$ cat config.mk
export PLATFORM = ihp-sg13g2
export DESIGN_NAME = t1_sim_watchdog
export DESIGN_NICKNAME = d
export VERILOG_FILES = /design/src/rtl/t1_sim_watchdog.sv
export SDC_FILE = /design/constraint.sdc
export NUM_CORES = 1
export LEC_CHECK = 0
export ABC_AREA = 1
export BUFFER_PORTS_ARGS = -buffer_cell sg13g2_buf_2
export CORE_UTILIZATION = 27
export DETAILED_ROUTE_END_ITERATION = 10
export GPL_TIMING_DRIVEN = 0
export HOLD_SLACK_MARGIN = 0.02
export MAX_ROUTING_LAYER = Metal4
export PLACE_DENSITY = 0.55
export SLEW_MARGIN = 15
export SYNTH_ARGS = -nofsm -noshare
export SYNTH_HDL_FRONTEND = slang
export SYNTH_SLANG_ARGS = --single-unit
$ cat constraint.sdc
create_clock -name clock -period 4.2 [get_ports clock]
set_input_delay 0 -clock clock [delete_from_list [all_inputs] [get_ports clock]]
set_output_delay 0 -clock clock [all_outputs]
set_load 0.1 [all_outputs]
$ cat src/rtl/t1_sim_watchdog.sv
// Simulation watchdog: tracks in-flight vector instructions and retire gaps, and reports
// continue / success / error-code status to a polling host.
module t1_sim_watchdog #(
   parameter logic [63:0] DEFAULT_TIMEOUT   = 64'd1000000,
   parameter int unsigned OUTSTANDING_WIDTH = 8
) (
   input  logic                         clock,
   input  logic                         reset,
   input  logic                         cfg_timeout_valid,
   input  logic [63:0]                  cfg_timeout,
   input  logic                         issue_valid,
   input  logic                         retire_valid,
   input  logic                         host_done,
   output logic [7:0]                   status,
   output logic [OUTSTANDING_WIDTH-1:0] outstanding,
   output logic [63:0]                  idle_cycles
);

   typedef enum logic [1:0] {StRun, StDrain, StDone, StFail} state_e;

   localparam logic [OUTSTANDING_WIDTH-1:0] OutMax = '1;
   localparam logic [OUTSTANDING_WIDTH-1:0] OutOne = OUTSTANDING_WIDTH'(1);

   localparam logic [7:0] CodeTimeout   = 8'd1;
   localparam logic [7:0] CodeUnderflow = 8'd2;
   localparam logic [7:0] CodeOverflow  = 8'd3;
   localparam logic [7:0] CodeLateIssue = 8'd4;
   localparam logic [7:0] CodeSuccess   = 8'd255;

   state_e                         state_q, state_d;
   logic [7:0]                     status_q, status_d;
   logic [OUTSTANDING_WIDTH-1:0]   out_q, out_d;
   logic [63:0]                    idle_q, idle_d;
   logic [63:0]                    limit_q, limit_d;

   logic       inc, dec, underflow, overflow, late_issue, timeout, clear;
   logic [7:0] err_code;

   always_comb begin
      inc        = issue_valid & ~retire_valid;
      dec        = retire_valid & ~issue_valid;
      underflow  = dec && (out_q == '0);
      overflow   = inc && (out_q == OutMax);
      late_issue = (state_q == StDrain) && issue_valid;
      clear      = retire_valid | cfg_timeout_valid;
      timeout    = (limit_q != 64'd0) && (idle_q == limit_q - 64'd1) && !clear;

      out_d = out_q;
      if (inc && !overflow) begin
         out_d = out_q + OutOne;
      end else if (dec && !underflow) begin
         out_d = out_q - OutOne;
      end

      if (clear) begin
         idle_d = 64'd0;
      end else if (&idle_q) begin
         idle_d = idle_q;
      end else begin
         idle_d = idle_q + 64'd1;
      end

      limit_d = cfg_timeout_valid ? cfg_timeout : limit_q;

      // Fixed priority when several errors coincide in one cycle.
      if (underflow) begin
         err_code = CodeUnderflow;
      end else if (overflow) begin
         err_code = CodeOverflow;
      end else if (late_issue) begin
         err_code = CodeLateIssue;
      end else if (timeout) begin
         err_code = CodeTimeout;
      end else begin
         err_code = 8'd0;
      end

      state_d = state_q;
      if (err_code != 8'd0) begin
         state_d = StFail;
      end else if (state_q == StRun && host_done) begin
         state_d = (out_d == '0) ? StDone : StDrain;
      end else if (state_q == StDrain && out_d == '0) begin
         state_d = StDone;
      end

      unique case (state_d)
         StFail:  status_d = err_code;
         StDone:  status_d = CodeSuccess;
         default: status_d = 8'd0;
      endcase
   end

   // DONE and FAIL are sticky: nothing below updates once either is reached.
   always_ff @(posedge clock or posedge reset) begin
      if (reset) begin
         state_q  <= StRun;
         status_q <= 8'd0;
         out_q    <= '0;
         idle_q   <= 64'd0;
         limit_q  <= DEFAULT_TIMEOUT;
      end else if (state_q == StRun || state_q == StDrain) begin
         state_q  <= state_d;
         status_q <= status_d;
         out_q    <= out_d;
         idle_q   <= idle_d;
         limit_q  <= limit_d;
      end
   end

   assign status      = status_q;
   assign outstanding = out_q;
   assign idle_cycles = idle_q;

endmodule

==> run_summary.xml, run 1 <==
<?xml version="1.0" encoding="UTF-8"?>
<metrics>
  <group name="final_layout">
    <metric name="antenna_cells" unit="">0</metric>
    <metric name="layout.cells.most_common_list" unit="">233 x nand2_1, 162 x buf_2, 153 x nor2_1, 150 x inv_1, 140 x dfrbpq_1</metric>
    <metric name="layout-drive-gt1-share" unit="%">17.6</metric>
    <metric name="final_nets" unit="">1649</metric>
    <metric name="area.growth.synth_to_final" unit="%">28.3</metric>
    <metric name="layout.cells.most_common" unit="">nand2_1</metric>
    <metric name="layout.cells.non_filler" unit="">1591</metric>
  </group>
  <group name="clock_tree">
    <metric name="cts_tree" unit="">built</metric>
    <metric name="clkLatencyLatePin" unit="ns">0.38</metric>
    <metric name="cts.root.buffer_cell" unit="">buf_8</metric>
    <metric name="ctsLongestPathBuffers" unit="">3</metric>
    <metric name="cts_sinks" unit="">142</metric>
    <metric name="worst_setup_hold_path_clk_slew" unit="ns">0.03</metric>
    <metric name="cts_max_level" unit="">5</metric>
    <metric name="numCtsBuffers" unit="">49</metric>
  </group>
  <group name="synth">
    <metric name="synth_cells" unit="">1234</metric>
    <metric name="seq_area_frac_synth" unit="%">42.1</metric>
    <metric name="synth_seq_cells" unit="">142</metric>
    <metric name="synth-main-ff-cell" unit="">dfrbpq_1</metric>
    <metric name="netlist-cell-type-count" unit="">32</metric>
    <metric name="synthesis.area" unit="mm^2">0.0165</metric>
    <metric name="synthesis.yosys.warnings" unit="">1</metric>
    <metric name="synth_area_per_inst" unit="um^2">13.4</metric>
    <metric name="synth_fp_nets" unit="">1304</metric>
  </group>
  <group name="drt">
    <metric name="route.layer.metal2.wl" unit="um">22700</metric>
    <metric name="route.final.wire_length" unit="um">45900</metric>
    <metric name="drc_errors" unit="">0</metric>
    <metric name="vias_per_cell" unit="">5.86</metric>
    <metric name="first_pass_iters" unit="">5</metric>
    <metric name="wl_metal3" unit="um">21800</metric>
    <metric name="detailroute.via_count" unit="">9319</metric>
    <metric name="detailroute.wirelength.metal4" unit="um">1380</metric>
    <metric name="first_iter_violations" unit="">550</metric>
    <metric name="route.antenna.remaining_nets" unit="">0</metric>
    <metric name="routed_length_per_instance" unit="um">28.8</metric>
  </group>
  <group name="floorplan">
    <metric name="num_rows" unit="">65</metric>
    <metric name="placeableCoreArea" unit="mm^2">0.0606</metric>
    <metric name="n_tap_cell" unit="">0</metric>
    <metric name="width_of_the_die" unit="um">282</metric>
    <metric name="num_io_pins" unit="">150</metric>
    <metric name="chipHeight" unit="um">282</metric>
    <metric name="die_area" unit="mm^2">0.0797</metric>
    <metric name="initial_standard_cell_utilization_of_the_core" unit="%">27.2</metric>
  </group>
  <group name="timing">
    <metric name="setup_viol" unit="">0</metric>
    <metric name="fanout_violations" unit="">1</metric>
    <metric name="finalCritPeriodShare" unit="%">91.7</metric>
    <metric name="fin_skew" unit="ns">0.0114</metric>
    <metric name="timing.final.max_slew_violations" unit="">0</metric>
    <metric name="unrepaired_setup_endpoints_after_global_routing" unit="">yes</metric>
    <metric name="slew_headroom" unit="%">79.2</metric>
    <metric name="total_negative_setup_slacks" unit="ns">0</metric>
    <metric name="fmax" unit="MHz">260</metric>
    <metric name="timing.final.hold_violations" unit="">0</metric>
    <metric name="slew_at_the_pin_closest_to_its_max_slew_limit" unit="ns">0.521</metric>
    <metric name="final.min_clock_period" unit="ns">3.85</metric>
  </group>
  <group name="global_routing">
    <metric name="track_usage" unit="%">10.4</metric>
    <metric name="grt_first_pass_wirelength" unit="um">68200</metric>
    <metric name="initial_antenna_violation_count" unit="">0</metric>
    <metric name="number_of_global_route_vias_before_repair" unit="">9478</metric>
    <metric name="grt_max_degree" unit="">17</metric>
    <metric name="grt_overflow" unit="">0</metric>
  </group>
  <group name="power">
    <metric name="power_frac_seq" unit="%">44.4</metric>
    <metric name="p_sw_share" unit="%">29.5</metric>
    <metric name="p_leak" unit="nW">2570</metric>
    <metric name="power.total" unit="mW">5.62</metric>
    <metric name="clock_power_share" unit="%">29.9</metric>
    <metric name="net-switching-power" unit="mW">1.66</metric>
    <metric name="comb_power_share" unit="%">25.7</metric>
    <metric name="power.density_cell_area" unit="mW/mm^2">266</metric>
    <metric name="irDropWorstVdd" unit="uV">9640</metric>
    <metric name="internal_power" unit="mW">3.96</metric>
  </group>
  <group name="run_status">
    <metric name="outcome" unit="">finished, violations left</metric>
    <metric name="violations" unit="">max-fanout violations</metric>
  </group>
  <group name="placed_design">
    <metric name="place.gp.congestion" unit="">0.620</metric>
    <metric name="place_hpwl" unit="um">36900</metric>
    <metric name="io_buffers" unit="">149</metric>
    <metric name="placed_cells" unit="">1440</metric>
  </group>
  <group name="worst_setup_path">
    <metric name="reg2reg_setup_slack" unit="ns">0.35</metric>
    <metric name="sort_of_element_at_the_end_of_the_critical_path" unit="">flip-flop</metric>
    <metric name="type_of_the_worst_setup_path" unit="">flip-flop to flip-flop</metric>
    <metric name="crit_fanout" unit="">8</metric>
    <metric name="critical_path_required" unit="ns">4.43</metric>
    <metric name="cp.arrival" unit="ns">4.08</metric>
    <metric name="critPathLaunchType" unit="">flip-flop</metric>
  </group>
  <group name="run">
    <metric name="maxCapViolCount" unit="">0</metric>
  </group>
  <group name="min_path">
    <metric name="holdCritPathClass" unit="">input port to flip-flop</metric>
  </group>
</metrics>
==> flip-flops by register name, indices dropped and copies added (netlist names) <==
signal	cells
limit_q	64
outstanding	8
idle_cycles	64
state_q	2
status	4
==> synthesized netlist by cell type, drive strengths merged, types with 14 or more instances <==
master,count,area share [%]
nor3,70,4.1
o21ai,100,5.5
nand2,245,11
xnor2,66,5.8
nand3,59,3.2
a21oi,83,4.6
dfrbpq,142,42
mux2,18,2.0
nor2,170,7.8
inv,143,4.8
nand4,26,1.7
nor4,14,0.92
buf,49,3.2
==> metal layers <==
| metal | vias to the layer above | global-route usage (%) | share of wire, % |
|---|---|---|---|
| Metal5 | - | - | 0 |
| Metal4 | 0 | 0 | 3.0 |
| Metal3 | 202 | 12.9 | 48 |
| Metal2 | 4284 | 17.7 | 49 |
| Metal1 | 4833 | - | - |
==> stage by stage <==
step           hold WS (ns)  worst slack (ns)  utilization, %  cell area [um^2]
2_1_floorplan        0.0815             0.631               -             16500
3_3_place_gp          0.143           0.00331            29.5             17900
3_5_place_dp          0.144            -0.393            30.1             18300
4_1_cts              0.0391           0.00106            34.6             21000
5_1_grt              0.0496           -0.0349            34.9             21200
6_report             0.0508             0.349            34.9             21200
==> final cells by class <==
cell class | count | area (um^2)
fill | 4057 | 39400
buffer | 49 | 528
inverter | 143 | 791
sequential | 142 | 6960
clock inverter | 14 | 76.2
clock buffer | 49 | 1500
timing repair buffer | 294 | 3030
multi-input combinational | 900 | 8280
==> kinds of logic (layout without fill, tap and decap cells) <==
group	after synthesis	after routing	synth area share [%]
buffers and inverters	192	549	7.99
xor gates and xnor gates	68	68	5.98
and+or+nand+nor	624	624	31.3
muxes	18	18	1.98
DFF	142	142	42.1
AOI/OAI and AO/OA	190	190	10.6
==> path summary, 6_finish.rpt <==
kind,end,depth (start not counted),startpoint
setup / recovery,idle_cycles[2],24,idle_cycles[0]
hold / removal,idle_cycles[48],7,cfg_timeout_valid
setup reg to reg,idle_cycles[2],24,idle_cycles[0]
hold reg to reg,limit_q[6],2,limit_q[6]
max in group asynchronous,limit_q[19],6,reset
min in group asynchronous,status[6],3,reset
==> power groups by stage <==
stage	combinational, mW	sequential (mW)	clock, mW
3_3_place_gp	1.35	2.53	0
3_5_place_dp	1.40	2.51	0
2_1_floorplan	0.854	2.65	0
6_report	1.45	2.50	1.68
5_1_grt	1.60	2.53	1.77
4_1_cts	1.44	2.50	1.69
==> timing repair <==
| action | 4_1_cts | 5_1_grt |
|---|---|---|
| gates resized for setup | 3 | 17 |
| pin swaps | 6 | 15 |
| endpoints found under the hold margin | 70 | 0 |
| endpoints found under the setup margin | 55 | 63 |
| setup buffers | 5 | 16 |
| hold buffers | 67 | 0 |
==> worst max-delay path, cell delays in order, from the launching register on <==
cell and delay, ns:
dfrbpq_2 0.23, nand2_2 0.08, nor3_2 0.15, nand4_1 0.19, nor3_2 0.19, nand4_1 0.19
nor3_2 0.14, nand4_1 0.14, nor3_2 0.12, nand4_1 0.17, nor3_2 0.11, nand4_1 0.14
nor3_2 0.11, nand4_1 0.19, nor3_2 0.16, nand4_1 0.20, nor3_2 0.19, nand3_1 0.17
nor2_2 0.12, a21oi_2 0.11, buf_8 0.10, buf_2 0.14, buf_4 0.12, buf_2 0.13
o21ai_1 0.12
No activity file was read; power rests on OpenSTA's default activity.
==> run 2, diff against run 1 <==
PLACE_DENSITY = 0.48   (was 0.55)
==> run_summary.xml, run 2 (synthesized netlist as in run 1, its figures left out) <==
<?xml version="1.0" encoding="UTF-8"?>
<metrics>
  <group name="worst_setup_path">
    <metric name="critPathLaunchType" unit="">flip-flop</metric>
    <metric name="type_of_the_worst_setup_path" unit="">flip-flop to flip-flop</metric>
    <metric name="critPathMostFrequentCell" unit="">nor3_2</metric>
    <metric name="reg2reg_setup_slack" unit="ns">0.37</metric>
    <metric name="timing.critical_path.buf_inv" unit="">3</metric>
    <metric name="critical_path_required" unit="ns">4.42</metric>
    <metric name="crit_fanout" unit="">8</metric>
    <metric name="cp.arrival" unit="ns">4.05</metric>
    <metric name="timing.rr.end" unit="">idle_cycles[35]</metric>
    <metric name="slowest_stage" unit="">dfrbpq_2</metric>
    <metric name="reg2reg_depth" unit="">25</metric>
    <metric name="cpPeakStageDelay" unit="ns">0.22</metric>
    <metric name="sort_of_element_at_the_end_of_the_critical_path" unit="">flip-flop</metric>
    <metric name="critPathTopFamily" unit="">simple AND/OR/NAND/NOR gates</metric>
    <metric name="reg_to_reg_startpoint" unit="">idle_cycles[0]</metric>
  </group>
  <group name="timing">
    <metric name="finalCritPeriodShare" unit="%">91.2</metric>
    <metric name="slew_headroom" unit="%">76.5</metric>
    <metric name="timing.final.max_slew_violations" unit="">0</metric>
    <metric name="timing.final.hold_violations" unit="">0</metric>
    <metric name="slew_at_the_pin_closest_to_its_max_slew_limit" unit="ns">0.589</metric>
    <metric name="setup_viol" unit="">0</metric>
    <metric name="fin_skew" unit="ns">0.00962</metric>
    <metric name="fanout_violations" unit="">1</metric>
    <metric name="final.min_clock_period" unit="ns">3.83</metric>
    <metric name="hold_slack" unit="ns">0.0497</metric>
    <metric name="fmax" unit="MHz">261</metric>
  </group>
  <group name="global_routing">
    <metric name="grt_overflow" unit="">0</metric>
    <metric name="grt_max_degree" unit="">17</metric>
    <metric name="initial_antenna_violation_count" unit="">0</metric>
    <metric name="grt_first_pass_wirelength" unit="um">68500</metric>
    <metric name="number_of_global_route_vias_before_repair" unit="">9598</metric>
    <metric name="track_usage" unit="%">10.5</metric>
  </group>
  <group name="clock_tree">
    <metric name="cts_max_level" unit="">5</metric>
    <metric name="numCtsBuffers" unit="">49</metric>
    <metric name="ctsLongestPathBuffers" unit="">3</metric>
    <metric name="cts_tree" unit="">built</metric>
    <metric name="worst_setup_hold_path_clk_slew" unit="ns">0.03</metric>
    <metric name="cts.root.buffer_cell" unit="">buf_8</metric>
    <metric name="clkLatencyLatePin" unit="ns">0.38</metric>
    <metric name="cts_sinks" unit="">142</metric>
  </group>
  <group name="power">
    <metric name="clock_power_share" unit="%">29.7</metric>
    <metric name="irDropWorstVdd" unit="uV">5950</metric>
    <metric name="power_frac_seq" unit="%">44.2</metric>
    <metric name="comb_power_share" unit="%">26.1</metric>
    <metric name="p_sw_share" unit="%">29.5</metric>
    <metric name="power.density_cell_area" unit="mW/mm^2">265</metric>
    <metric name="net-switching-power" unit="mW">1.67</metric>
    <metric name="p_leak" unit="nW">2570</metric>
    <metric name="internal_power" unit="mW">3.98</metric>
  </group>
  <group name="drt">
    <metric name="drc_errors" unit="">0</metric>
    <metric name="detailroute.via_count" unit="">9167</metric>
    <metric name="route.antenna.remaining_nets" unit="">0</metric>
    <metric name="route.final.wire_length" unit="um">46300</metric>
    <metric name="routed_length_per_instance" unit="um">29.0</metric>
    <metric name="first_iter_violations" unit="">408</metric>
    <metric name="first_pass_iters" unit="">4</metric>
    <metric name="vias_per_cell" unit="">5.74</metric>
  </group>
  <group name="run_status">
    <metric name="outcome" unit="">finished, violations left</metric>
    <metric name="violations" unit="">max-fanout violations</metric>
  </group>
  <group name="final_layout">
    <metric name="layout.cells.most_common_list" unit="">232 x nand2_1, 157 x buf_2, 153 x nor2_1, 150 x inv_1, 139 x dfrbpq_1</metric>
    <metric name="num-fill-cells" unit="">4013</metric>
    <metric name="final_nets" unit="">1655</metric>
    <metric name="antenna_cells" unit="">0</metric>
    <metric name="multi_input_comb_area" unit="mm^2">0.00829</metric>
    <metric name="layout-drive-gt1-share" unit="%">17.8</metric>
    <metric name="area.growth.synth_to_final" unit="%">28.9</metric>
    <metric name="layout.cells.non_filler" unit="">1597</metric>
    <metric name="sequential_cell_area" unit="mm^2">0.00696</metric>
    <metric name="layout.cells.most_common" unit="">nand2_1</metric>
  </group>
  <group name="floorplan">
    <metric name="num_rows" unit="">65</metric>
    <metric name="num_io_pins" unit="">150</metric>
    <metric name="placeableCoreArea" unit="mm^2">0.0606</metric>
    <metric name="chipHeight" unit="um">282</metric>
    <metric name="width_of_the_die" unit="um">282</metric>
    <metric name="die_area" unit="mm^2">0.0797</metric>
    <metric name="initial_standard_cell_utilization_of_the_core" unit="%">27.2</metric>
    <metric name="n_tap_cell" unit="">0</metric>
  </group>
  <group name="placed_design">
    <metric name="place.gp.congestion" unit="">0.621</metric>
    <metric name="placed_cells" unit="">1439</metric>
    <metric name="io_buffers" unit="">149</metric>
    <metric name="place_hpwl" unit="um">37000</metric>
  </group>
  <group name="min_path">
    <metric name="worst_hold_path.endpoint" unit="">idle_cycles[48]</metric>
    <metric name="worstHoldStart" unit="">cfg_timeout_valid</metric>
    <metric name="holdCritPathClass" unit="">input port to flip-flop</metric>
    <metric name="hold-path-cell-count" unit="">7</metric>
  </group>
  <group name="run">
    <metric name="maxCapViolCount" unit="">0</metric>
  </group>
</metrics>
## run 2: cell types whose count changed in the layout (fill, tap and decap cells not counted)
cell	before	now
buf_2	162	157
dfrbpq_1	140	139
dlygate4sd3_1	67	69
buf_4	10	17
dfrbpq_2	2	3
nand2_1	233	232
nand2_2	12	13
buf_1	98	100
## run 2: per-layer routing
metal | routed length, um | track usage, % | share of wire [%]
Metal4 | 850 | 0.119 | 1.8
Metal5 | 0 | - | 0
Metal2 | 23200 | 17.5 | 50
Metal3 | 22300 | 13.2 | 48
## run 2: power groups by stage
stage,sequential (mW),clock [mW],combinational (mW)
6_report,2.50,1.68,1.47
5_1_grt,2.53,1.77,1.63
4_1_cts,2.50,1.69,1.46
3_5_place_dp,2.51,0,1.41
3_3_place_gp,2.53,0,1.36
2_1_floorplan,2.65,0,0.854
## run 2: layout make-up
class / instances / area share, %
Clock buffer: 49 / 7.07
Multi-Input combinational cell: 900 / 38.9
Sequential cell: 142 / 32.7
Timing Repair Buffer: 300 / 14.7
Buffer: 49 / 2.51
Inverter: 143 / 3.72
Clock inverter: 14 / 0.358
## run 2: worst max-delay path by stage
stage	depth (start not counted)	start	slack, ns	endpoint
3_5_place_dp	24	idle_cycles[0]	-0.45	idle_cycles[18]
4_1_cts	24	idle_cycles[0]	0.02	idle_cycles[18]
2_1_floorplan	30	idle_cycles[1]	0.63	idle_cycles[60]
6_report	25	idle_cycles[0]	0.37	idle_cycles[35]
5_1_grt	35	limit_q[0]	-0.01	status[0]
3_3_place_gp	23	idle_cycles[0]	-0.07	idle_cycles[35]
## run 2: stage by stage
step	total power, mW	setup TNS, ns	area [um^2]	worst slack [ns]	utilization, %
floorplan	3.50	0	16500	0.631	-
global placement	3.89	-0.401	17900	-0.0733	29.5
detailed placement	3.92	-19.56	18300	-0.448	30.1
CTS	5.65	0	21000	0.0159	34.7
global route	5.92	-0.0346	21300	-0.0131	35.1
finish	5.65	0	21300	0.370	35.1
## run 2: worst min-delay path, cell delays in order
cell     delay, ns
buf_2         0.07
nor2_1        0.08
buf_8         0.10
o21ai_1       0.04
a21oi_1       0.03
nand2_1       0.04
o21ai_1       0.04
## run 2: timing repair
item,CTS,global route
endpoints found under the hold margin,70,0
setup buffers,5,21
pin swaps,6,19
hold buffers,69,0
cloned,0,0
endpoints found under the setup margin,55,68
gates resized for setup,5,24
==> run 3, diff against run 2 <==
PLACE_DENSITY = default   (was 0.48)
SKIP_LAST_GASP = 1   (was default)
==> run_summary.xml, run 3 (synthesized netlist as in run 1, its figures left out) <==
<?xml version="1.0" encoding="UTF-8"?>
<metrics>
  <group name="final_layout">
    <metric name="layout.cells.most_common" unit="">nand2_1</metric>
    <metric name="layout.cells.most_common_list" unit="">233 x nand2_1, 162 x buf_2, 153 x nor2_1, 150 x inv_1, 140 x dfrbpq_1</metric>
    <metric name="layout.cells.non_filler" unit="">1589</metric>
    <metric name="num-fill-cells" unit="">3995</metric>
    <metric name="antenna_cells" unit="">0</metric>
    <metric name="layout-drive-gt1-share" unit="%">17.6</metric>
    <metric name="final_nets" unit="">1647</metric>
    <metric name="area.growth.synth_to_final" unit="%">28.2</metric>
  </group>
  <group name="floorplan">
    <metric name="placeableCoreArea" unit="mm^2">0.0606</metric>
    <metric name="num_rows" unit="">65</metric>
    <metric name="chipHeight" unit="um">282</metric>
    <metric name="die_area" unit="mm^2">0.0797</metric>
    <metric name="n_tap_cell" unit="">0</metric>
    <metric name="initial_standard_cell_utilization_of_the_core" unit="%">27.2</metric>
    <metric name="width_of_the_die" unit="um">282</metric>
    <metric name="num_io_pins" unit="">150</metric>
  </group>
  <group name="placed_design">
    <metric name="io_buffers" unit="">149</metric>
    <metric name="place.gp.congestion" unit="">0.636</metric>
    <metric name="placed_cells" unit="">1441</metric>
    <metric name="place_hpwl" unit="um">36800</metric>
  </group>
  <group name="power">
    <metric name="power.density_cell_area" unit="mW/mm^2">265</metric>
    <metric name="irDropWorstVdd" unit="uV">5050</metric>
    <metric name="p_leak" unit="nW">2580</metric>
  </group>
  <group name="timing">
    <metric name="fanout_violations" unit="">1</metric>
    <metric name="final.min_clock_period" unit="ns">3.89</metric>
    <metric name="slew_at_the_pin_closest_to_its_max_slew_limit" unit="ns">0.551</metric>
    <metric name="setup_viol" unit="">0</metric>
    <metric name="hold_slack" unit="ns">0.0519</metric>
    <metric name="fmax" unit="MHz">257</metric>
    <metric name="timing.final.max_slew_violations" unit="">0</metric>
    <metric name="slew_headroom" unit="%">78.0</metric>
    <metric name="total_negative_setup_slacks" unit="ns">0</metric>
    <metric name="fin_skew" unit="ns">0.00485</metric>
    <metric name="timing.final.hold_violations" unit="">0</metric>
    <metric name="finalCritPeriodShare" unit="%">92.6</metric>
  </group>
  <group name="run_status">
    <metric name="violations" unit="">max-fanout violations</metric>
    <metric name="outcome" unit="">finished, violations left</metric>
  </group>
  <group name="global_routing">
    <metric name="track_usage" unit="%">10.4</metric>
    <metric name="grt_first_pass_wirelength" unit="um">67900</metric>
    <metric name="grt_max_degree" unit="">17</metric>
    <metric name="number_of_global_route_vias_before_repair" unit="">9545</metric>
    <metric name="initial_antenna_violation_count" unit="">0</metric>
    <metric name="grt_overflow" unit="">0</metric>
  </group>
  <group name="run">
    <metric name="maxCapViolCount" unit="">0</metric>
  </group>
  <group name="clock_tree">
    <metric name="cts.root.buffer_cell" unit="">buf_8</metric>
    <metric name="numCtsBuffers" unit="">49</metric>
    <metric name="cts_tree" unit="">built</metric>
    <metric name="cts_max_level" unit="">5</metric>
    <metric name="ctsLongestPathBuffers" unit="">3</metric>
    <metric name="cts_sinks" unit="">142</metric>
    <metric name="worst_setup_hold_path_clk_slew" unit="ns">0.03</metric>
    <metric name="clkLatencyLatePin" unit="ns">0.37</metric>
  </group>
  <group name="worst_setup_path">
    <metric name="reg_to_reg_startpoint" unit="">idle_cycles[2]</metric>
    <metric name="crit_fanout" unit="">8</metric>
    <metric name="slowest_stage" unit="">dfrbpq_1</metric>
    <metric name="critPathTopFamily" unit="">simple AND/OR/NAND/NOR gates</metric>
    <metric name="crit_path_cell_trace" unit="">inv_1 -&gt; nor3_2 -&gt; nand4_1 -&gt; nor3_2 -&gt; nand4_1 -&gt; nor3_2 -&gt; nand4_1 -&gt; nor3_2 -&gt; nand4_1 -&gt; nor3_1 -&gt; nand4_1 -&gt; nor3_2 -&gt; nand4_1 -&gt; nor3_2 -&gt; nand4_1 -&gt; nor3_2 -&gt; nand3_1 -&gt; nor2_2 -&gt; a21oi_2 -&gt; buf_8 -&gt; buf_2 -&gt; buf_4 -&gt; buf_2 -&gt; o21ai_1</metric>
    <metric name="critical_path_required" unit="ns">4.43</metric>
    <metric name="critPathLaunch" unit="">idle_cycles[2]</metric>
    <metric name="cpPeakStageDelay" unit="ns">0.23</metric>
    <metric name="critPathLaunchType" unit="">flip-flop</metric>
    <metric name="type_of_the_worst_setup_path" unit="">flip-flop to flip-flop</metric>
    <metric name="timing.critical_path.buf_inv" unit="">5</metric>
    <metric name="sort_of_element_at_the_end_of_the_critical_path" unit="">flip-flop</metric>
    <metric name="cp.arrival" unit="ns">4.12</metric>
  </group>
  <group name="drt">
    <metric name="route.layer.metal2.wl" unit="um">22200</metric>
    <metric name="detailroute.wirelength.metal4" unit="um">2030</metric>
    <metric name="first_pass_iters" unit="">5</metric>
    <metric name="route.final.wire_length" unit="um">45700</metric>
    <metric name="routed_length_per_instance" unit="um">28.8</metric>
    <metric name="vias_per_cell" unit="">5.91</metric>
    <metric name="wl_metal3" unit="um">21500</metric>
    <metric name="detailroute.via_count" unit="">9398</metric>
    <metric name="drc_errors" unit="">0</metric>
    <metric name="first_iter_violations" unit="">558</metric>
    <metric name="route.antenna.remaining_nets" unit="">0</metric>
  </group>
  <group name="min_path">
    <metric name="holdCritPathClass" unit="">input port to flip-flop</metric>
    <metric name="worstHoldStart" unit="">cfg_timeout_valid</metric>
  </group>
</metrics>
run 3: cell count changes in the layout (fill, tap and decap cells not counted), sizes merged:
cell,before,now
dlygate4sd3,69,68
buf,329,322
run 3: cell type report:
class / instances / area, um^2 / share of cell area [%]
Clock buffer: 49 / 1500 / 7.10
Inverter: 143 / 791 / 3.74
Buffer: 49 / 528 / 2.49
Sequential cell: 142 / 6960 / 32.9
Timing Repair Buffer: 292 / 3040 / 14.3
Multi-Input combinational cell: 900 / 8280 / 39.1
Clock inverter: 14 / 76.2 / 0.360
run 3: worst reg2reg max path, delay by kind of cell (launching register included):
kind	cells	stage delay (ns)
DFF	1	0.23
buffers and inverters	5	0.58
AOI/OAI and AO/OA	2	0.23
and+or+nand+nor	17	2.72
run 3: final timing paths:
check,to,slack (ns),depth (start not counted)
max,idle_cycles[33],0.31,24
min,idle_cycles[60],0.05,7
max reg2reg,idle_cycles[33],0.31,24
min reg2reg,limit_q[6],0.30,2
max in group asynchronous,limit_q[16],3.32,6
min in group asynchronous,idle_cycles[60],0.19,4
run 3: through the flow:
stage	util, %	setup WS [ns]	area, um^2	total power [mW]
CTS	34.7	0.0491	21000	5.62
finish	34.9	0.311	21200	5.61
detailed placement	30.2	-0.289	18300	3.91
global route	34.9	-0.00987	21200	5.87
floorplan	-	0.631	16500	3.50
global placement	29.5	0.106	17900	3.87
run 3: power breakdown:
part | total (mW) | internal [mW] | switching (mW)
Clock | 1.66 | 1.14 | 0.520
Combinational | 1.45 | 0.529 | 0.919
Sequential | 2.50 | 2.29 | 0.205
Total | 5.61 | 3.96 | 1.64
run 3: what timing repair did:
item | in CTS | in global routing
hold buffers | 68 | 0
cloned | 0 | 0
endpoints found under the setup margin | 55 | 64
pin swaps | 3 | 13
resized for setup | 3 | 18
setup buffers | 3 | 14
hold endpoints to repair | 70 | 0
run 3: per-layer routing:
metal | track usage, % | up-vias | part of all wire (%)
Metal5 | - | - | 0
Metal4 | 0.205 | 0 | 4.4
Metal3 | 12.4 | 256 | 47
Metal2 | 17.9 | 4307 | 48
Metal1 | - | 4835 | -
